[src/rtl/c2h_rr_sched.sv]
// Packet-level round-robin scheduler for the shared QDMA C2H stream port.
// Grants one whole fixed-length packet per source, steers its beats to the
// C2H port, and queues a completion request for every finished packet.
module c2h_rr_sched #(
    parameter int unsigned NUM_SRC       = 4,
    parameter int unsigned DATA_WIDTH    = 256,
    parameter int unsigned PKT_WORDS_LEN = 8,
    parameter int unsigned QID_WIDTH     = 11,
    parameter int unsigned CMPT_DEPTH    = 4
) (
    input  logic                          clk,
    input  logic                          rst,
    input  logic                          cfg_en,
    input  logic [QID_WIDTH-1:0]          cfg_qid_base,
    input  logic [NUM_SRC-1:0]            s_tvalid,
    output logic [NUM_SRC-1:0]            s_tready,
    input  logic [NUM_SRC*DATA_WIDTH-1:0] s_tdata,
    output logic                          m_tvalid,
    input  logic                          m_tready,
    output logic [DATA_WIDTH-1:0]         m_tdata,
    output logic                          m_tlast,
    output logic [QID_WIDTH-1:0]          m_ctrl_qid,
    output logic [15:0]                   m_ctrl_len,
    output logic                          cmpt_tvalid,
    input  logic                          cmpt_tready,
    output logic [QID_WIDTH-1:0]          cmpt_qid,
    output logic [15:0]                   cmpt_pkt_id,
    output logic                          busy,
    output logic [$clog2(NUM_SRC)-1:0]    grant_idx
);

    localparam int unsigned IDX_W = $clog2(NUM_SRC);
    localparam int unsigned CNT_W = (PKT_WORDS_LEN > 1) ? $clog2(PKT_WORDS_LEN) : 1;
    localparam int unsigned PTR_W = (CMPT_DEPTH > 1) ? $clog2(CMPT_DEPTH) : 1;
    localparam int unsigned ENT_W = QID_WIDTH + 16;

    localparam logic [15:0]      CtrlLen   = 16'(PKT_WORDS_LEN * DATA_WIDTH / 8);
    localparam logic [CNT_W-1:0] LastBeat  = CNT_W'(PKT_WORDS_LEN - 1);
    localparam logic [IDX_W-1:0] LastSrc   = IDX_W'(NUM_SRC - 1);
    localparam logic [PTR_W-1:0] LastSlot  = PTR_W'(CMPT_DEPTH - 1);
    localparam logic [PTR_W:0]   DepthCnt  = (PTR_W + 1)'(CMPT_DEPTH);

    typedef enum logic {StIdle, StXfer} state_t;

    state_t               state_q, state_d;
    logic [IDX_W-1:0]     rr_ptr_q;
    logic [IDX_W-1:0]     grant_q;
    logic [QID_WIDTH-1:0] qid_q;
    logic [CNT_W-1:0]     beat_q;
    logic [15:0]          pkt_id_q [NUM_SRC];

    logic [ENT_W-1:0]     cmpt_mem [CMPT_DEPTH];
    logic [PTR_W-1:0]     cmpt_wr_q, cmpt_rd_q;
    logic [PTR_W:0]       cmpt_cnt_q;
    logic [ENT_W-1:0]     cmpt_head;

    logic                 win_found;
    logic [IDX_W-1:0]     win_idx;
    logic                 grant_ok, grant_take, beat_hs, last_hs, push, pop;

    // Round-robin search: first requesting source at or after rr_ptr, with wrap.
    always_comb begin
        win_found = 1'b0;
        win_idx   = '0;
        for (int i = 0; i < NUM_SRC; i++) begin
            if (!win_found && s_tvalid[(int'(rr_ptr_q) + i) % NUM_SRC]) begin
                win_found = 1'b1;
                win_idx   = IDX_W'((int'(rr_ptr_q) + i) % NUM_SRC);
            end
        end
    end

    // The in-flight packet holds the only reservation, so in IDLE the occupancy
    // alone decides whether a completion slot is still free.
    assign grant_ok = cfg_en && win_found && (cmpt_cnt_q < DepthCnt);

    // Next state and C2H steering.
    always_comb begin
        state_d    = state_q;
        grant_take = 1'b0;
        beat_hs    = 1'b0;
        last_hs    = 1'b0;
        m_tvalid   = 1'b0;
        m_tdata    = '0;
        m_tlast    = 1'b0;
        m_ctrl_qid = '0;
        s_tready   = '0;
        unique case (state_q)
            StIdle: begin
                if (grant_ok) begin
                    state_d    = StXfer;
                    grant_take = 1'b1;
                end
            end
            StXfer: begin
                m_tvalid          = s_tvalid[grant_q];
                m_tdata           = s_tdata[grant_q*DATA_WIDTH +: DATA_WIDTH];
                s_tready[grant_q] = m_tready;
                m_tlast           = (beat_q == LastBeat);
                m_ctrl_qid        = qid_q;
                beat_hs           = m_tvalid && m_tready;
                last_hs           = beat_hs && m_tlast;
                if (last_hs) state_d = StIdle;
            end
            default: state_d = StIdle;
        endcase
    end

    // FSM state, grant latch and beat counter.
    always_ff @(posedge clk or posedge rst) begin
        if (rst) begin
            state_q  <= StIdle;
            rr_ptr_q <= '0;
            grant_q  <= '0;
            qid_q    <= '0;
            beat_q   <= '0;
        end else begin
            state_q <= state_d;
            if (grant_take) begin
                grant_q  <= win_idx;
                qid_q    <= cfg_qid_base + QID_WIDTH'(win_idx);
                rr_ptr_q <= (win_idx == LastSrc) ? '0 : win_idx + 1'b1;
            end
            if (last_hs) beat_q <= '0;
            else if (beat_hs) beat_q <= beat_q + 1'b1;
        end
    end

    // Per-source packet numbers start at 1 and wrap through 0.
    always_ff @(posedge clk or posedge rst) begin
        if (rst) begin
            for (int i = 0; i < NUM_SRC; i++) pkt_id_q[i] <= 16'd1;
        end else if (last_hs) begin
            pkt_id_q[grant_q] <= pkt_id_q[grant_q] + 16'd1;
        end
    end

    assign push = last_hs;
    assign pop  = cmpt_tvalid && cmpt_tready;

    // Completion FIFO storage; contents are only visible while non-empty.
    always_ff @(posedge clk) begin
        if (push) cmpt_mem[cmpt_wr_q] <= {qid_q, pkt_id_q[grant_q]};
    end

    // Completion FIFO pointers and occupancy.
    always_ff @(posedge clk or posedge rst) begin
        if (rst) begin
            cmpt_wr_q  <= '0;
            cmpt_rd_q  <= '0;
            cmpt_cnt_q <= '0;
        end else begin
            if (push) cmpt_wr_q <= (cmpt_wr_q == LastSlot) ? '0 : cmpt_wr_q + 1'b1;
            if (pop)  cmpt_rd_q <= (cmpt_rd_q == LastSlot) ? '0 : cmpt_rd_q + 1'b1;
            if (push && !pop) cmpt_cnt_q <= cmpt_cnt_q + 1'b1;
            else if (!push && pop) cmpt_cnt_q <= cmpt_cnt_q - 1'b1;
        end
    end

    assign cmpt_head   = cmpt_mem[cmpt_rd_q];
    assign cmpt_tvalid = (cmpt_cnt_q != '0);
    assign cmpt_qid    = cmpt_tvalid ? cmpt_head[ENT_W-1:16] : '0;
    assign cmpt_pkt_id = cmpt_tvalid ? cmpt_head[15:0] : '0;

    assign m_ctrl_len = CtrlLen;
    assign busy       = (state_q == StXfer);
    assign grant_idx  = grant_q;

    cmpt_no_overflow: assert property (@(posedge clk) disable iff (rst)
        !(push && (cmpt_cnt_q == DepthCnt)));

endmodule

[config.mk]
export PLATFORM = ihp-sg13g2
export DESIGN_NAME = c2h_rr_sched
export DESIGN_NICKNAME = d
export VERILOG_FILES = /design/src/rtl/c2h_rr_sched.sv
export SDC_FILE = /design/constraint.sdc
export NUM_CORES = 1
export LEC_CHECK = 0
export BUFFER_PORTS_ARGS = -buffer_cell sg13g2_buf_2
export CORE_AREA = 35 35 429 432
export CTS_CLUSTER_SIZE = 8
export DETAILED_ROUTE_END_ITERATION = 8
export DIE_AREA = 0 0 464 467
export PLACE_DENSITY = 0.41
export RECOVER_POWER = 50
export SKIP_LAST_GASP = 1
export SYNTH_ARGS = -nofsm -noshare
export SYNTH_HDL_FRONTEND = slang
export SYNTH_SLANG_ARGS = --single-unit
[constraint.sdc]
create_clock -name clk -period 3.8 [get_ports clk]
set_input_delay 0.76 -clock clk [delete_from_list [all_inputs] [get_ports clk]]
set_output_delay 0.76 -clock clk [all_outputs]
set_load 0.03 [all_outputs]
[ihp-sg13g2_excerpts/config.mk]
# Some lines of ihp-sg13g2/config.mk
# The design's config.mk overrides what is set with ?=.
export DONT_USE_CELLS += \
sg13g2_lgcp_1 \
sg13g2_sighold \
sg13g2_slgcp_1 \
sg13g2_dfrbp_2
export IO_PLACER_V ?= Metal2
export IO_PLACER_H ?= Metal3
export MIN_ROUTING_LAYER    ?= Metal2
export MAX_ROUTING_LAYER    ?= Metal5
[ihp-sg13g2_excerpts/tech.lef]
# Some lines of ihp-sg13g2/lef/sg13g2_tech.lef
LAYER Metal2
  TYPE ROUTING ;
  DIRECTION VERTICAL ;
  PITCH 0.48 ;
  WIDTH 0.20 ;
END Metal2
LAYER Metal3
  TYPE ROUTING ;
  DIRECTION HORIZONTAL ;
  PITCH 0.42 ;
  WIDTH 0.20 ;
END Metal3
LAYER Metal4
  TYPE ROUTING ;
  DIRECTION VERTICAL ;
  PITCH 0.48 ;
  WIDTH 0.20 ;
END Metal4
LAYER Metal5
  TYPE ROUTING ;
  DIRECTION HORIZONTAL ;
  PITCH 0.42 ;
  WIDTH 0.20 ;
END Metal5
# Some lines of ihp-sg13g2/lef/sg13g2_stdcell.lef
SITE CoreSite
  CLASS CORE ;
  SIZE 0.48 BY 3.78 ;
END CoreSite
[ihp-sg13g2_excerpts/setRC.tcl]
# Some lines of ihp-sg13g2/setRC.tcl
# kohm/um and pF/um, for estimates until the routed wires are extracted.
set_layer_rc -layer Metal2 -resistance 2.53519E-03 -capacitance 1.69121E-04
set_layer_rc -layer Metal3 -resistance 1.54329E-03 -capacitance 1.82832E-04
set_layer_rc -layer Metal4 -resistance 6.31424E-04 -capacitance 1.66454E-04
set_layer_rc -layer Metal5 -resistance 6.84051E-04 -capacitance 8.57431E-05
set_wire_rc -signal -resistance 2.07259E-03 -capacitance 1.73072E-04
set_wire_rc -clock -resistance 2.48603E-03 -capacitance 1.44812E-04
[ihp-sg13g2_excerpts/cells.lib]
/* Excerpt of the cell library that the flow read, with its values unchanged. It holds, for a
   selection of cell families, the type with the most total area after synthesis of the first run.
   It also covers part of the worst setup path after layout of the first run. Delay tables are given
   for some arcs of that path. Where several tables fit an arc's edges, the slowest sets its delay;
   tables that set no delay on this path are left out. Further tables are examples, with their first
   few index points only. Other cells, attributes and tables are omitted. */
/* ihp-sg13g2/lib/sg13g2_stdcell_typ_1p20V_25C.lib */
library (sg13g2_stdcell_typ_1p20V_25C) {
  delay_model : table_lookup;
  capacitive_load_unit (1,pf);
  leakage_power_unit : "1pW";
  time_unit : "1ns";
  voltage_unit : "1V";
  nom_temperature : 25;
  nom_voltage : 1.2;
  operating_conditions (sg13g2_stdcell_typ_1p20V_25C) {
    process : 1;
    temperature : 25;
    voltage : 1.2;
  }
  power_lut_template (POWER_7x7ds1) {
    variable_1 : input_transition_time;
    variable_2 : total_output_net_capacitance;
  }
  lu_table_template (TIMING_DELAY_7x7ds1) {
    variable_1 : input_net_transition;
    variable_2 : total_output_net_capacitance;
  }
  power_lut_template (passive_POWER_7x1ds1) {
    variable_1 : input_transition_time;
  }
  cell (sg13g2_and2_1) {
    area : 9.072;
    cell_leakage_power : 137.61;
    pin (X) {
      direction : "output";
      function : "(A*B)";
      timing () {
        related_pin : "B";
        timing_sense : positive_unate;
        timing_type : combinational;
        cell_fall (TIMING_DELAY_7x7ds1) {
          index_1 ("0.0186, 0.0966, 0.174, 0.3294, 0.6408, 1.263, 2.5074");
          index_2 ("0.001, 0.0234, 0.039, 0.0648, 0.108, 0.18, 0.3");
          values ( \
            "0.0614448, 0.117965, 0.153018, 0.210706, 0.306659, 0.466508, 0.732921", \
            "0.0973659, 0.155017, 0.190214, 0.247848, 0.344, 0.503835, 0.770086", \
            "0.120862, 0.179861, 0.215178, 0.272913, 0.36892, 0.528953, 0.795142", \
            "0.154212, 0.216689, 0.252002, 0.309939, 0.406068, 0.566132, 0.832455", \
            "0.199945, 0.269128, 0.304506, 0.362277, 0.458214, 0.618285, 0.88465", \
            "0.256306, 0.336777, 0.373573, 0.431159, 0.526749, 0.68673, 0.952606", \
            "0.325908, 0.424188, 0.463893, 0.524454, 0.62005, 0.77953, 1.04597" \
          );
        }
      }
    }
    pin (A) {
      direction : "input";
      capacitance : 0.00254256;
      rise_capacitance : 0.00254437;
      fall_capacitance : 0.00254074;
    }
    pin (B) {
      direction : "input";
      capacitance : 0.00253612;
      rise_capacitance : 0.0025895;
      fall_capacitance : 0.00248274;
    }
  }
  cell (sg13g2_buf_1) {
    area : 7.2576;
    cell_leakage_power : 110.317;
    pin (X) {
      direction : "output";
      function : "A";
    }
    pin (A) {
      direction : "input";
      capacitance : 0.00226339;
      rise_capacitance : 0.00229273;
      fall_capacitance : 0.00223405;
    }
  }
  cell (sg13g2_dfrbpq_1) {
    area : 48.9888;
    cell_leakage_power : 510.516;
    pin (Q) {
      direction : "output";
      function : "IQ";
    }
    pin (CLK) {
      direction : "input";
      capacitance : 0.00276968;
      rise_capacitance : 0.00296935;
      fall_capacitance : 0.00253673;
      internal_power () {
        rise_power (passive_POWER_7x1ds1) {
          index_1 ("0.0186, 0.0966, 0.174");
          values ( \
            "0.0110468, 0.0106605, 0.0106869" \
          );
        }
      }
    }
    pin (D) {
      direction : "input";
      capacitance : 0.00141962;
      rise_capacitance : 0.00140953;
      fall_capacitance : 0.00142972;
    }
    pin (RESET_B) {
      direction : "input";
      capacitance : 0.00508666;
      rise_capacitance : 0.00509659;
      fall_capacitance : 0.00507838;
    }
    ff (IQ,IQN) {
      clear : "RESET_B'";
      clocked_on : "CLK";
      next_state : "D";
    }
  }
  cell (sg13g2_mux4_1) {
    area : 38.1024;
    cell_leakage_power : 464.975;
    pin (X) {
      direction : "output";
      function : "(A0*(!S0*!S1))+(A1*(S0*!S1))+(A2*(!S0*S1))+(A3*(S0*S1))";
      timing () {
        related_pin : "S0";
        timing_sense : negative_unate;
        timing_type : combinational;
        when : "(A2 * !A3 * S1)";
        cell_fall (TIMING_DELAY_7x7ds1) {
          index_1 ("0.0186, 0.0966, 0.174, 0.3294, 0.6408, 1.263, 2.5074");
          index_2 ("0.001, 0.0234, 0.039, 0.0648, 0.108, 0.18, 0.3");
          values ( \
            "0.194835, 0.275779, 0.316005, 0.376246, 0.473544, 0.633285, 0.898353", \
            "0.234428, 0.315231, 0.355565, 0.416041, 0.513167, 0.672991, 0.938279", \
            "0.259685, 0.3404, 0.380296, 0.440952, 0.538142, 0.697789, 0.963171", \
            "0.296848, 0.377372, 0.417106, 0.477745, 0.574825, 0.734406, 0.999884", \
            "0.352369, 0.433161, 0.472763, 0.533236, 0.630368, 0.789764, 1.05485", \
            "0.432988, 0.514317, 0.554269, 0.61458, 0.711835, 0.871289, 1.13639", \
            "0.545097, 0.628162, 0.66899, 0.729649, 0.827378, 0.987331, 1.25271" \
          );
        }
      }
      internal_power () {
        related_pin : "S1";
        rise_power (POWER_7x7ds1) {
          index_1 ("0.0186, 0.0966, 0.174");
          index_2 ("0.001, 0.0234");
          values ( \
            "0.00743647, 0.00773567", \
            "0.00772987, 0.00809227", \
            "0.00800182, 0.00827592" \
          );
        }
      }
    }
    pin (A0) {
      direction : "input";
      capacitance : 0.0027824;
      rise_capacitance : 0.00282588;
      fall_capacitance : 0.00273892;
    }
    pin (A1) {
      direction : "input";
      capacitance : 0.00275974;
      rise_capacitance : 0.00280055;
      fall_capacitance : 0.00271894;
    }
    pin (A2) {
      direction : "input";
      capacitance : 0.00278105;
      rise_capacitance : 0.0028228;
      fall_capacitance : 0.0027393;
    }
    pin (A3) {
      direction : "input";
      capacitance : 0.00284281;
      rise_capacitance : 0.00288339;
      fall_capacitance : 0.00280222;
    }
    pin (S0) {
      direction : "input";
      capacitance : 0.00824878;
      rise_capacitance : 0.00983066;
      fall_capacitance : 0.0066669;
    }
    pin (S1) {
      direction : "input";
      capacitance : 0.00501805;
      rise_capacitance : 0.0050733;
      fall_capacitance : 0.0049628;
    }
  }
}
* The excerpt's cells in the synthesized netlist of the first run
Cells by type:
- mux4_1 | count 300, area of all instances 11430.7 um^2
- dfrbpq_1 | count 198, area of all instances 9699.8 um^2
- and2_1 | count 309, area of all instances 2803.2 um^2
- buf_1 | count 133, area of all instances 965.3 um^2
- types not in the excerpt (28) | count 486, area of all instances 5610.1 um^2
- all cells | count 1426, area of all instances 30509.1 um^2

* Slew, load and delay along the final worst setup path of the first run
Extracted parasitics: loads include the wires, and delays are computed at the effective capacitance, not at the whole load.
Launch: path kind reg-to-output, clock arrival at the launching flip-flop 0.2900 ns
Arc by arc:
- dfrbpq_1 | arc CLK to Q, edges rise to rise, input wire delay 0.0000 ns, input transition 0.0224 ns, fanout 6, output load 0.0459 pF, arc delay 0.2851 ns, output arrival 0.5751 ns
- buf_1 | arc A to X, edges rise to rise, input wire delay 0.0010 ns, input transition 0.1908 ns, fanout 8, output load 0.0788 pF, arc delay 0.3262 ns, output arrival 0.9024 ns
- buf_1 | arc A to X, edges rise to rise, input wire delay 0.0033 ns, input transition 0.3245 ns, fanout 6, output load 0.0701 pF, arc delay 0.3308 ns, output arrival 1.2366 ns
- buf_1 | arc A to X, edges rise to rise, input wire delay 0.0011 ns, input transition 0.2896 ns, fanout 8, output load 0.1011 pF, arc delay 0.4093 ns, output arrival 1.6470 ns
- mux4_1 | arc S0 to X, edges rise to fall, input wire delay 0.0019 ns, input transition 0.4134 ns, fanout 1, output load 0.0063 pF, arc delay 0.3309 ns, output arrival 1.9798 ns
- and2_1 | arc B to X, edges fall to fall, input wire delay 0.0001 ns, input transition 0.0548 ns, fanout 1, output load 0.0241 pF, arc delay 0.1364 ns, output arrival 2.1162 ns
- buf_2 | arc A to X, edges fall to fall, input wire delay 0.0008 ns, input transition 0.0818 ns, fanout 1, output load 0.0412 pF, arc delay 0.1445 ns, output arrival 2.2615 ns
End of the path: arrival 2.2627 ns, data required time 3.0400 ns, path slack 0.7773 ns

==> results of run 1 <==
logic make-up after synthesis:
kind of cell / count (synthesis) / share of synthesized area, %
simple gates: 481 / 14.0
mux: 406 / 43.8
buf+inv: 215 / 6.11
flops: 198 / 31.8
compound gates: 95 / 2.89
xor+xnor: 29 / 1.38
other cells: 2 / 0.0476
registers in the layout, indices dropped and copies added, names as in the netlist:
| signal | count |
|---|---|
| cmpt_wr_q | 2 |
| grant_idx | 2 |
| cmpt_rd_q | 2 |
| busy | 1 |
| cmpt_mem | 108 |
| rr_ptr_q | 2 |
| pkt_id_q | 64 |
| qid_q | 11 |
| cmpt_cnt_q | 3 |
| beat_q | 3 |
worst reg2reg max path, stage by stage (launching register included):
cell,delay [ns]
sg13g2_dfrbpq_1,0.29
sg13g2_buf_1,0.22
sg13g2_buf_1,0.25
sg13g2_mux4_1,0.34
sg13g2_nand2b_1,0.24
sg13g2_nor3_1,0.46
sg13g2_nand4_1,0.21
sg13g2_xor2_1,0.22
sg13g2_o21ai_1,0.10
metrics by stage:
step,setup WS [ns],util (%),instances
4_1_cts,0.946,29.5,2958
3_3_place_gp,1.11,28.0,2903
2_1_floorplan,1.28,-,1548
3_5_place_dp,1.07,28.0,2903
5_1_grt,0.628,29.5,2981
6_report,0.777,29.5,2984
per-layer routing:
layer   routed length [µm]  GRT usage [%]  share of wire, %  up-vias
Metal5                2670          0.473               1.1        -
Metal4               14400           2.55               5.7      190
Metal3              121000           25.1                48     1115
Metal2              116000           30.6                46    10500
Metal1                   -              -                 -     8758
cell usage after synthesis (all sizes together):
cell      n
nor3     11
a221oi    3
xnor2    16
nand3    24
dfrbpq  198
or4       8
nor2b     2
xor2     13
nor4      4
or2       1
buf     204
nor2     14
a21oi    11
tiehi     1
mux4    300
or3       4
tielo     1
nand4     3
o21ai    80
nand2b    4
nand2    93
inv      11
and3      4
and2    309
a21o      1
mux2    106
power breakdown:
group	switching [W]	internal, W	total [W]
Combinational	0.00577	0.00505	0.0108
Sequential	0.000215	0.00325	0.00346
Clock	0.000753	0.00187	0.00263
Total	0.00673	0.0102	0.0169
how the worst min path moves through the flow:
stage,from,end,slack (ns),cells after the start
2_1_floorplan,beat_q[2],beat_q[2],0.26,1
3_3_place_gp,pkt_id_q[6],pkt_id_q[6],0.27,2
3_5_place_dp,pkt_id_q[25],pkt_id_q[25],0.28,2
4_1_cts,pkt_id_q[25],pkt_id_q[25],0.28,2
5_1_grt,pkt_id_q[5],pkt_id_q[5],0.30,2
6_report,pkt_id_q[43],pkt_id_q[43],0.28,2
layout make-up:
cell class,count,area [µm²],share of cell area [%]
diodes,26,142,0.310
flip-flops and latches,198,9700,21.2
clock buffers,49,2220,4.87
repair buffers,1559,13700,30.0
tie cells,124,900,1.97
multi-input cells,1011,18900,41.4
inverters,11,59.9,0.131
clock inverters,6,32.7,0.0715
==> impl_results.md, run 1 <==
* Clock insertion delay at the later pin of the skew report at 0.30 ns
* Max-fanout violation count at 1
* Worst rel slew slack at 71.4%
* Final Hold Violating Endpoints at 0
* Final worst path period share at 79.5%
* #FFs+latches synth at 198
* Grt total ovfl at 0
* Worst clock skew at 0.00632 ns
* Tapcells at 0
* # resized after CTS at 0
* Arr. time, crit path at 2.26 ns
* Sequential fraction of the synthesis area at 31.8%
* Kind of critical path: register to primary output
* Overall routed net length at 254000 µm
* Antenna violations before repair at 96
* Fraction of layout cells with a size suffix above 1 at 46.0%
* Setup crit start kind: register
* Site Rows at 104
* Cell type contributing the most total cell area after synthesis: sg13g2_mux4_1
* CP delay by family, top: buffers and inverters
* Slowest cell on crit path: sg13g2_buf_1
* Critical path startpoint: grant_idx[0]
* Total number of cells along the worst setup path at 6
* Cell depth of the worst flop-to-flop path at 8
* Relative area change from synthesis to final layout at 49.7%
* Number of maximum-capacitance constraint violations at 0
* Final number of max-transition violations at 0
* Final HPWL DP at 238000 µm
* Total GRT Usage at 14.5%
* CP max stage delay at 0.41 ns
* TritonCTS clock tree: done
* Wire length of the first global-routing pass at 303000 µm
* Aggregate negative setup slack at 0 ns
* Vias in the first global route at 20800
* Remaining design rule violation count at 0
* Count of buffers added by post-CTS timing repair for setup at 0
* Post-route cell area at 0.0457 mm²
* Final setup violation count at 0
* Maximum frequency from static timing analysis at 331 MHz
* Class of the tightest hold or removal check: register to register
* Cell-by-cell listing of the critical path: buf_1 -> buf_1 -> buf_1 -> mux4_1 -> and2_1 -> buf_2
* Most common cell after layout, fill and taps aside: sg13g2_buf_2
* Required time reported for the critical path endpoint at 3.04 ns
* Detail-routed net length per standard cell at 85.1 µm
* Hold Buf Count CTS at 0
* Clock Path Buffers at 3
* Pin count of the biggest net entering global routing at 17
* Violations in the final reports: fanout limit
* Nature of the critical path endpoint: primary output
* Crit Reg-Reg Startpoint: grant_idx[0]
* Pwr Total at 0.0169 W
* Input/output buffers at 1347
* Final-layout worst hold slack at 0.282 ns
* Crit path buffers/inverters at 4
* Number of nets in the final layout at 3998
* Clock transition at path regs at 0.02 ns
* Worst reg2reg setup slack at 1.36 ns
* Top area cells in the synthesized netlist: sg13g2_mux4_1, sg13g2_dfrbpq_1, sg13g2_and2_1
* Placer's final routability congestion estimate at 0.930
* Ports at 1364
* Share of the synthesized area in the top cell type at 37.5%
* Outcome: complete, but fails checks
* Die Footprint at 0.217 mm²
* Number of iterations in the first detailed-routing pass at 5
* Initial Util at 19.7%
* Endpoint of the most critical setup path: m_tdata[138]
* Reported leakage power at 7080 nW
* Avg Cell Area, Syn at 21.4 µm²
* Avg Vias per Cell at 6.88
* Total of warnings raised by yosys at 1
* Final ANT Viol Nets at 0
* Worst slew pin tran at 0.717 ns
* Post-Syn Instances at 1426
* Initial DRC Count at 2308
* H-tree depth at 5
* Number of clock buffers inserted by TritonCTS at 49
* Area after detailed placement at 0.0434 mm²
* Clock tree sinks at 198
* Setup repair after global routing missed its margin: no
* Critical R2R Capture: pkt_id_q[26]
* Most used cells in the layout excluding fill and tap cells: sg13g2_buf_2, sg13g2_and2_1, sg13g2_mux4_1, sg13g2_buf_1, sg13g2_dfrbpq_1
* Cell repeated most along the worst path: sg13g2_buf_1
* Cell variety after synth at 32
* Clock tree root driver cell: sg13g2_buf_16
* Final-layout fill cell count at 10600
* Power density cells at 370 mW/mm²
* Total via count after detailed routing at 20500
* Period minus WS final at 3.02 ns
* Max Fanout on Critical Path at 8
* Die extent in y at 467 µm
* Std-Cell Core Area at 0.155 mm²
* Chip width at 464 µm
* Worst IR Drop VDD at 7.12 mV
* Post-Synthesis Cell Area at 0.0305 mm²
Power figures use the tool's default switching activity.
==> run 2, diff against run 1 <==
--- a/config.mk
+++ b/config.mk
@@ -6,10 +6,10 @@
 export NUM_CORES = 1
 export LEC_CHECK = 0
 export BUFFER_PORTS_ARGS = -buffer_cell sg13g2_buf_2
-export CORE_AREA = 35 35 429 432
+export CORE_AREA = 35 35 430 433
 export CTS_CLUSTER_SIZE = 8
 export DETAILED_ROUTE_END_ITERATION = 8
-export DIE_AREA = 0 0 464 467
+export DIE_AREA = 0 0 465 468
 export PLACE_DENSITY = 0.41
 export RECOVER_POWER = 50
 export SKIP_LAST_GASP = 1
==> constraint.sdc (replaced) <==
create_clock -name clk -period 3 [get_ports clk]
set_input_delay 0.6 -clock clk [delete_from_list [all_inputs] [get_ports clk]]
set_output_delay 0.6 -clock clk [all_outputs]
set_load 0.03 [all_outputs]
==> run 2 against run 1 <==
The run still ends with fanout limit unresolved. Die area increased by 0.43%. Routed wire length decreased by 0.57%. Final cell count increased by 0.87%. First-iteration DRC count increased by 6.1%. Critical path depth increased by 1. Non-clock buffer count increased by 13. Clock-buffer cell count unchanged. Critical path type unchanged.
==> impl_results.md, run 2 (synthesized netlist as in run 1, its figures left out) <==
* Outcome: complete, but fails checks
* Violations in the final reports: fanout limit
* Input/output buffers at 1347 (unchanged)
* Final Hold Violating Endpoints at 0 (unchanged)
* Footprint of the multi-input gates at 0.0189 mm² (about the same)
* TritonCTS clock tree: done
* Most flops, register: cmpt_mem
* Final-layout fill cell count at 10500 (-0.73%)
* Overall routed net length at 253000 µm (-0.57%)
* Final setup violation count at 0 (unchanged)
* Initial Util at 19.7% (-0.048 points)
* Wire length of the first global-routing pass at 304000 µm (+0.12%)
* Detail-routed net length per standard cell at 83.9 µm (-1.4%)
* Combined flip-flop and latch cell area at 0.00970 mm² (unchanged)
* H-tree depth at 5 (unchanged)
* Aggregate negative setup slack at 0 ns (unchanged)
* Nature of the critical path endpoint: primary output
* Most common cell after layout, fill and taps aside: sg13g2_buf_2
* Period minus WS final at 2.72 ns
* Pre-CTS worst setup slack at 0.600 ns (-0.469 ns)
* Global-route Metal2 utilization at 29.7% (-0.86 points)
* Number of clock buffers inserted by TritonCTS at 49 (unchanged)
* GR Layer Usage Metal3 at 24.9% (-0.22 points)
* Worst slew pin tran at 0.562 ns (-0.155 ns)
* Setup repair after global routing missed its margin: no
* Arr. time, crit path at 2.12 ns (-0.14 ns)
* Clock transition at path regs at 0.02 ns (about the same)
* Avg Vias per Cell at 6.85 (-0.53%)
* Hold Buf Count CTS at 0 (unchanged)
* Tapcells at 0 (unchanged)
* Worst clock skew at 0.0197 ns (+0.0133 ns)
* Clock tree sinks at 198 (unchanged)
* Number of iterations in the first detailed-routing pass at 5 (unchanged)
* Final number of max-transition violations at 0 (unchanged)
* Power density cells at 467 mW/mm² (+26%)
* Count of buffers added by post-CTS timing repair for setup at 0 (unchanged)
* Worst IR Drop VDD at 5.04 mV (-29%)
* Placer's final routability congestion estimate at 1.02 (+9.4%)
* Std-Cell Core Area at 0.155 mm² (+0.24%)
* Die Footprint at 0.218 mm² (+0.43%)
* Required time reported for the critical path endpoint at 2.40 ns (-0.64 ns)
* Final ANT Viol Nets at 0 (unchanged)
* Vias in the first global route at 20900 (+0.66%)
* Number of maximum-capacitance constraint violations at 0 (unchanged)
* Reported leakage power at 7110 nW (+0.40%)
* Clock Path Buffers at 3 (unchanged)
* Remaining design rule violation count at 0 (unchanged)
* Final HPWL DP at 236000 µm (-0.88%)
* Layer with the highest usage: Metal2
* Antenna violations before repair at 119 (+24%)
* Clock insertion delay at the later pin of the skew report at 0.31 ns (about the same)
* Maximum frequency from static timing analysis at 368 MHz
* Most used cells in the layout excluding fill and tap cells: sg13g2_buf_2, sg13g2_and2_1, sg13g2_mux4_1, sg13g2_buf_1, sg13g2_dfrbpq_1
* Total via count after detailed routing at 20600 (+0.34%)
* Initial DRC Count at 2448 (+6.1%)
* Max-fanout violation count at 1 (unchanged)
* Die extent in y at 468 µm (+0.21%)
* Worst reg2reg setup slack at 0.42 ns (-0.94 ns)
* Setup crit start kind: register
* Chip width at 465 µm (+0.22%)
* Flip-flop count of the largest register, all copies and words added at 108 (unchanged)
* Grt total ovfl at 0 (unchanged)
* Number of nets in the final layout at 4011 (+0.33%)
* Layout Cells excl Fill at 3010 (+0.87%)
* Relative area change from synthesis to final layout at 50.4%
* Max Fanout on Critical Path at 8 (unchanged)
* Fraction of layout cells with a size suffix above 1 at 46.2% (+0.17 points)
* Ports at 1364 (unchanged)
* Worst rel slew slack at 77.6% (+6.2 points)
* # resized after CTS at 0 (unchanged)
* Class of the tightest hold or removal check: register to register
* Total GRT Usage at 14.4% (-0.12 points)
* Cell Count Post-Placement at 2916 (+0.45%)
* Metal4 Track Usage GR at 3.29% (+0.74 points)
* Final worst path period share at 90.7%
* Pin count of the biggest net entering global routing at 17 (unchanged)
* Site Rows at 104 (unchanged)
* Kind of critical path: register to primary output
* Clock tree root driver cell: sg13g2_buf_16
* Smallest setup slack after layout at 0.280 ns (-0.497 ns)
* Registers with the highest flip-flop counts: cmpt_mem: 108 flops, pkt_id_q: 64 flops, qid_q: 11 flops
run 2: changes by cell type in the layout (fill, tap and decap cells not counted), sizes merged:
cell,before,now
antennanp,26,39
buf,1608,1621
run 2: final cells by class:
cell class                      count  share of cell area [%]
Multi-Input combinational cell   1011                    41.2
Timing Repair Buffer             1572                    30.2
Sequential cell                   198                    21.1
Clock buffer                       49                    4.84
Tie cell                          124                    1.96
Antenna cell                       39                   0.463
Inverter                           11                   0.130
Clock inverter                      6                  0.0712
run 2: routing by layer:
metal,share of wire [%],wire length [µm]
Metal5,1.2,3060
Metal2,45,113000
Metal4,7.0,17700
Metal3,47,119000
run 2: power by group:
part	internal (W)	switching, W
logic	0.00643	0.00725
registers	0.00412	0.000279
clock network	0.00237	0.000964
total	0.0129	0.00850
run 2: path summary, 6_finish.rpt:
check | startpoint | endpoint | depth (start not counted)
min reg2reg | pkt_id_q[16] | pkt_id_q[16] | 2
min in group asynchronous | rst | qid_q[2] | 2
max in group asynchronous | rst | pkt_id_q[61] | 5
max | grant_idx[0] | m_tdata[38] | 7
max reg2reg | grant_idx[0] | pkt_id_q[13] | 9
min | pkt_id_q[16] | pkt_id_q[16] | 2
run 2: through the flow:
step	hold slack [ns]	utilization (%)	total power (W)	instance area (µm²)
floorplan	0.259	-	0.0134	31400
global placement	0.270	28.1	0.0180	43600
detailed placement	0.276	28.1	0.0181	43600
CTS	0.282	29.5	0.0214	45800
global route	0.295	29.6	0.0221	45900
finish	0.281	29.6	0.0214	45900
run 2: critical path, stage by stage, from the launching register on:
cell and delay, ns:
sg13g2_dfrbpq_1 0.24, sg13g2_buf_1 0.27, sg13g2_buf_8 0.17, sg13g2_buf_1 0.27, sg13g2_buf_1 0.33, sg13g2_mux4_1 0.32, sg13g2_and2_1 0.10, sg13g2_buf_2 0.12
==> run 3, diff against run 2 <==
--- a/config.mk
+++ b/config.mk
@@ -5,12 +5,13 @@
 export SDC_FILE = /design/constraint.sdc
 export NUM_CORES = 1
 export LEC_CHECK = 0
+export ABC_AREA = 1
 export BUFFER_PORTS_ARGS = -buffer_cell sg13g2_buf_2
-export CORE_AREA = 35 35 430 433
+export CORE_AREA = 35 35 436 439
 export CTS_CLUSTER_SIZE = 8
 export DETAILED_ROUTE_END_ITERATION = 8
-export DIE_AREA = 0 0 465 468
-export PLACE_DENSITY = 0.41
+export DIE_AREA = 0 0 471 474
+export PLACE_DENSITY = 0.38
 export RECOVER_POWER = 50
 export SKIP_LAST_GASP = 1
 export SYNTH_ARGS = -nofsm -noshare
==> constraint.sdc (replaced) <==
create_clock -name clk -period 3.25 [get_ports clk]
set_input_delay 0.65 -clock clk [delete_from_list [all_inputs] [get_ports clk]]
set_output_delay 0.65 -clock clk [all_outputs]
set_load 0.03 [all_outputs]
==> run 3 against run 2 <==
The run still ends with fanout limit unresolved. Core utilization decreased by 2.8 points. Sequential share of layout area increased by 1.4 points. Sequential cell count unchanged. Routed wire length increased by 8.6%. Critical path type unchanged.
==> impl_results.md, run 3 <==
* Arr. time, crit path at 2.37 ns (+0.25 ns)
* Most frequent cell after synthesis: sg13g2_a22oi_1
* Setup repair after global routing missed its margin: no
* Cell depth of the worst flop-to-flop path at 12 (+3)
* Max-fanout violation count at 1 (unchanged)
* Critical path startpoint: grant_idx[1]
* Power density cells at 439 mW/mm² (-5.9%)
* Violations in the final reports: fanout limit
* Wire length on Metal3 at 130000 µm (+9.3%)
* Most common cell after layout, fill and taps aside: sg13g2_buf_2
* Number of clock buffers inserted by TritonCTS at 49 (unchanged)
* Metal4 Wirelength at 21000 µm (+18%)
* Power share of the sequential group at 23.3% (+2.8 points)
* Area share of xor/xnor cells in the synthesized design at 1.40% (+0.023 points)
* Outcome: complete, but fails checks
* Min-Delay Startpoint: beat_q[2]
* Class of the tightest hold or removal check: register to register
* Post-synthesis simple-gate area fraction at 11.7% (-2.3 points)
* Worst reg2reg setup slack at 0.45 ns (+0.03 ns)
* Aggregate negative setup slack at 0 ns (unchanged)
* Clock transition at path regs at 0.02 ns (about the same)
* Initial DRC Count at 3425 (+40%)
* Total via count after detailed routing at 25900 (+25%)
* Sequential fraction of the synthesis area at 36.1% (+4.3 points)
* Clock tree root driver cell: sg13g2_buf_16
* Cell type contributing the most total cell area after synthesis: sg13g2_dfrbpq_1
* Dominant combinational cell family by area after synthesis: compound AO/OA/AOI/OAI gates
* Pin count of the biggest net entering global routing at 17 (unchanged)
* Footprint of the multi-input gates at 0.0145 mm² (-23%)
* Reported leakage power at 7490 nW (+5.4%)
* Post-Syn Instances at 2091 (+47%)
* Period minus WS final at 3.02 ns
* Endpoint of the most critical setup path: m_tdata[125]
* Worst IR Drop VDD at 10.3 mV (+100%)
* Input/output buffers at 1347 (unchanged)
* TritonCTS clock tree: done
* Total GRT Usage at 15.1% (+0.69 points)
* #FFs+latches synth at 198 (unchanged)
* Worst clock skew at 0.0128 ns (-0.00682 ns)
* Crit Reg-Reg Startpoint: grant_idx[1]
* Nature of the critical path endpoint: primary output
* Die Footprint at 0.223 mm² (+2.6%)
* Cell variety after synth at 33 (+3.1%)
* Most flops, register: cmpt_mem
* Std-Cell Core Area at 0.161 mm² (+3.5%)
* Most used cells in the layout excluding fill and tap cells: sg13g2_buf_2, sg13g2_a22oi_1, sg13g2_a21oi_1, sg13g2_buf_1, sg13g2_dfrbpq_1
* Avg Cell Area, Syn at 12.9 µm² (-40%)
* Flip-flop count of the largest register, all copies and words added at 108 (unchanged)
* Tapcells at 0 (unchanged)
* Share of cell area taken by muxes after synthesis at 0.337% (-43 points)
* Max Fanout on Critical Path at 8 (unchanged)
* Count of buffers added by post-CTS timing repair for setup at 0 (unchanged)
* Antenna violations before repair at 141 (+18%)
* Clock tree sinks at 198 (unchanged)
* Avg Vias per Cell at 6.88 (+0.50%)
* Kind of critical path: register to primary output
* Pwr Total at 0.0189 W (-12%)
* Highest Signal Layer: Metal5
* Total of warnings raised by yosys at 1 (unchanged)
* Sw Pwr at 0.00934 W (+9.9%)
* Fraction of layout cells with a size suffix above 1 at 37.3% (-8.9 points)
* Pre-CTS worst setup slack at 0.406 ns (-0.194 ns)
* Cell Count Post-Placement at 3640 (+25%)
* Final number of max-transition violations at 0 (unchanged)
* Site Rows at 106 (+1.9%)
* Final HPWL DP at 255000 µm (+8.0%)
* Compound-gate portion of the synthesized area at 40.7% (+38 points)
* Number of maximum-capacitance constraint violations at 0 (unchanged)
* Placer's final routability congestion estimate at 0.817 (-20%)
* Clock Path Buffers at 3 (unchanged)
* Overall routed net length at 274000 µm (+8.6%)
* Smallest setup slack after layout at 0.228 ns (-0.0529 ns)
* Wire length of the first global-routing pass at 327000 µm (+7.9%)
* Chip width at 471 µm (+1.3%)
* Final-layout fill cell count at 11700 (+11%)
* Internal power of the cells at 0.00953 W (-26%)
* Final Hold Violating Endpoints at 0 (unchanged)
* Top FF cell, synth: sg13g2_dfrbpq_1
* Number of iterations in the first detailed-routing pass at 6 (+1)
* Post-Synthesis Cell Area at 0.0269 mm² (-12%)
* H-tree depth at 5 (unchanged)
* Vias in the first global route at 24300 (+16%)
* Combined flip-flop and latch cell area at 0.00970 mm² (unchanged)
* Hold Buf Count CTS at 0 (unchanged)
* Required time reported for the critical path endpoint at 2.60 ns (+0.20 ns)
* Final ANT Viol Nets at 0 (unchanged)
* Critical R2R Capture: cmpt_mem[1][8]
* Routed length on Metal2 at 112000 µm (-0.49%)
* Final setup violation count at 0 (unchanged)
* Maximum frequency from static timing analysis at 331 MHz
* Remaining design rule violation count at 0 (unchanged)
* Share of power burned in the clock network at 16.4% (+0.8 points)
* Share of the synthesized area in the top cell type at 36.1% (-1.4 points)
* Registers with the highest flip-flop counts: cmpt_mem: 108 flops, pkt_id_q: 64 flops, qid_q: 11 flops
* Switching fraction of total power at 49.5% (+9.8 points)
* Most numerous cell types in the synthesized netlist: sg13g2_a22oi_1, sg13g2_a21oi_1, sg13g2_buf_1
* Layout Cells excl Fill at 3758 (+25%)
* Ports at 1364 (unchanged)
* Number of nets in the final layout at 4735 (+18%)
* Clock insertion delay at the later pin of the skew report at 0.30 ns (about the same)
* Initial Util at 16.8% (-2.9 points)
* Die extent in y at 474 µm (+1.3%)
* Worst slew pin tran at 0.575 ns (+0.0128 ns)
* Final-layout worst hold slack at 0.280 ns (-0.000544 ns)
* Relative area change from synthesis to final layout at 59.8%
* Grt total ovfl at 0 (unchanged)
* Portion of total power attributed to combinational logic at 60.4% (-3.5 points)
* Top area cells in the synthesized netlist: sg13g2_dfrbpq_1, sg13g2_a22oi_1, sg13g2_a21oi_1
* Detail-routed net length per standard cell at 73.0 µm (-13%)
* Final worst path period share at 93.0%
* Setup crit start kind: register
* Worst rel slew slack at 77.1% (-0.51 points)
==> run 3: worst min path at each step <==
stage,to,slack [ns],depth (start not counted)
floorplan,beat_q[2],0.26,1
global placement,beat_q[2],0.28,1
detailed placement,beat_q[2],0.28,1
CTS,cmpt_mem[2][18],0.29,2
global route,beat_q[2],0.29,1
finish,beat_q[2],0.28,1
==> run 3: through the flow <==
stage / utilization [%] / area (µm²)
6_report: 26.8 / 43000
2_1_floorplan: - / 27800
5_1_grt: 26.8 / 43000
4_1_cts: 26.7 / 42800
3_3_place_gp: 25.3 / 40600
3_5_place_dp: 25.3 / 40600
==> run 3: critical path, cell delays in order, from the launching register on <==
cell,delay [ns]
sg13g2_dfrbpq_1,0.26
sg13g2_nand2_2,0.13
sg13g2_inv_1,0.20
sg13g2_buf_2,0.23
sg13g2_buf_1,0.23
sg13g2_buf_1,0.25
sg13g2_buf_1,0.22
sg13g2_buf_1,0.20
sg13g2_a22oi_1,0.09
sg13g2_a21oi_1,0.12
sg13g2_buf_2,0.15
==> run 3: cell type report <==
cell class                      instances  area share [%]
Tie cell                              124            2.09
Multi-Input combinational cell       1516            33.8
Antenna cell                           63           0.797
Clock inverter                          6          0.0759
Sequential cell                       198            22.6
Inverter                              123            1.57
Timing Repair Buffer                 1679            33.9
Clock buffer                           49            5.17
==> run 3: routing by layer <==
layer	GRT usage [%]	vias to the layer above
Metal1	-	11000
Metal2	30.1	12500
Metal3	25.8	1955
Metal4	2.35	422
Metal5	2.40	-
==> run 3: cells by family (layout without fill, tap and decap cells) <==
logic type,after synthesis,count (layout)
AO/OA/AOI/OAI,1095,1095
AND/OR/NAND/NOR,390,390
buffers and inverters,375,1857
flip-flops,198,198
XOR/XNOR,26,26
multiplexers,5,5
other,2,187
==> run 3: what timing repair did <==
item / CTS / global route
hold endpoints to repair: 0 / 0
resized for setup: 0 / 1
endpoints found under the setup margin: 0 / 1
==> run 3: power groups by stage <==
stage,clock [W],combinational (W),sequential (W)
6_report,0.00310,0.0114,0.00439
5_1_grt,0.00324,0.0121,0.00445
4_1_cts,0.00313,0.0114,0.00440
3_5_place_dp,0,0.0113,0.00442
3_3_place_gp,0,0.0114,0.00443
2_1_floorplan,0,0.00618,0.00429
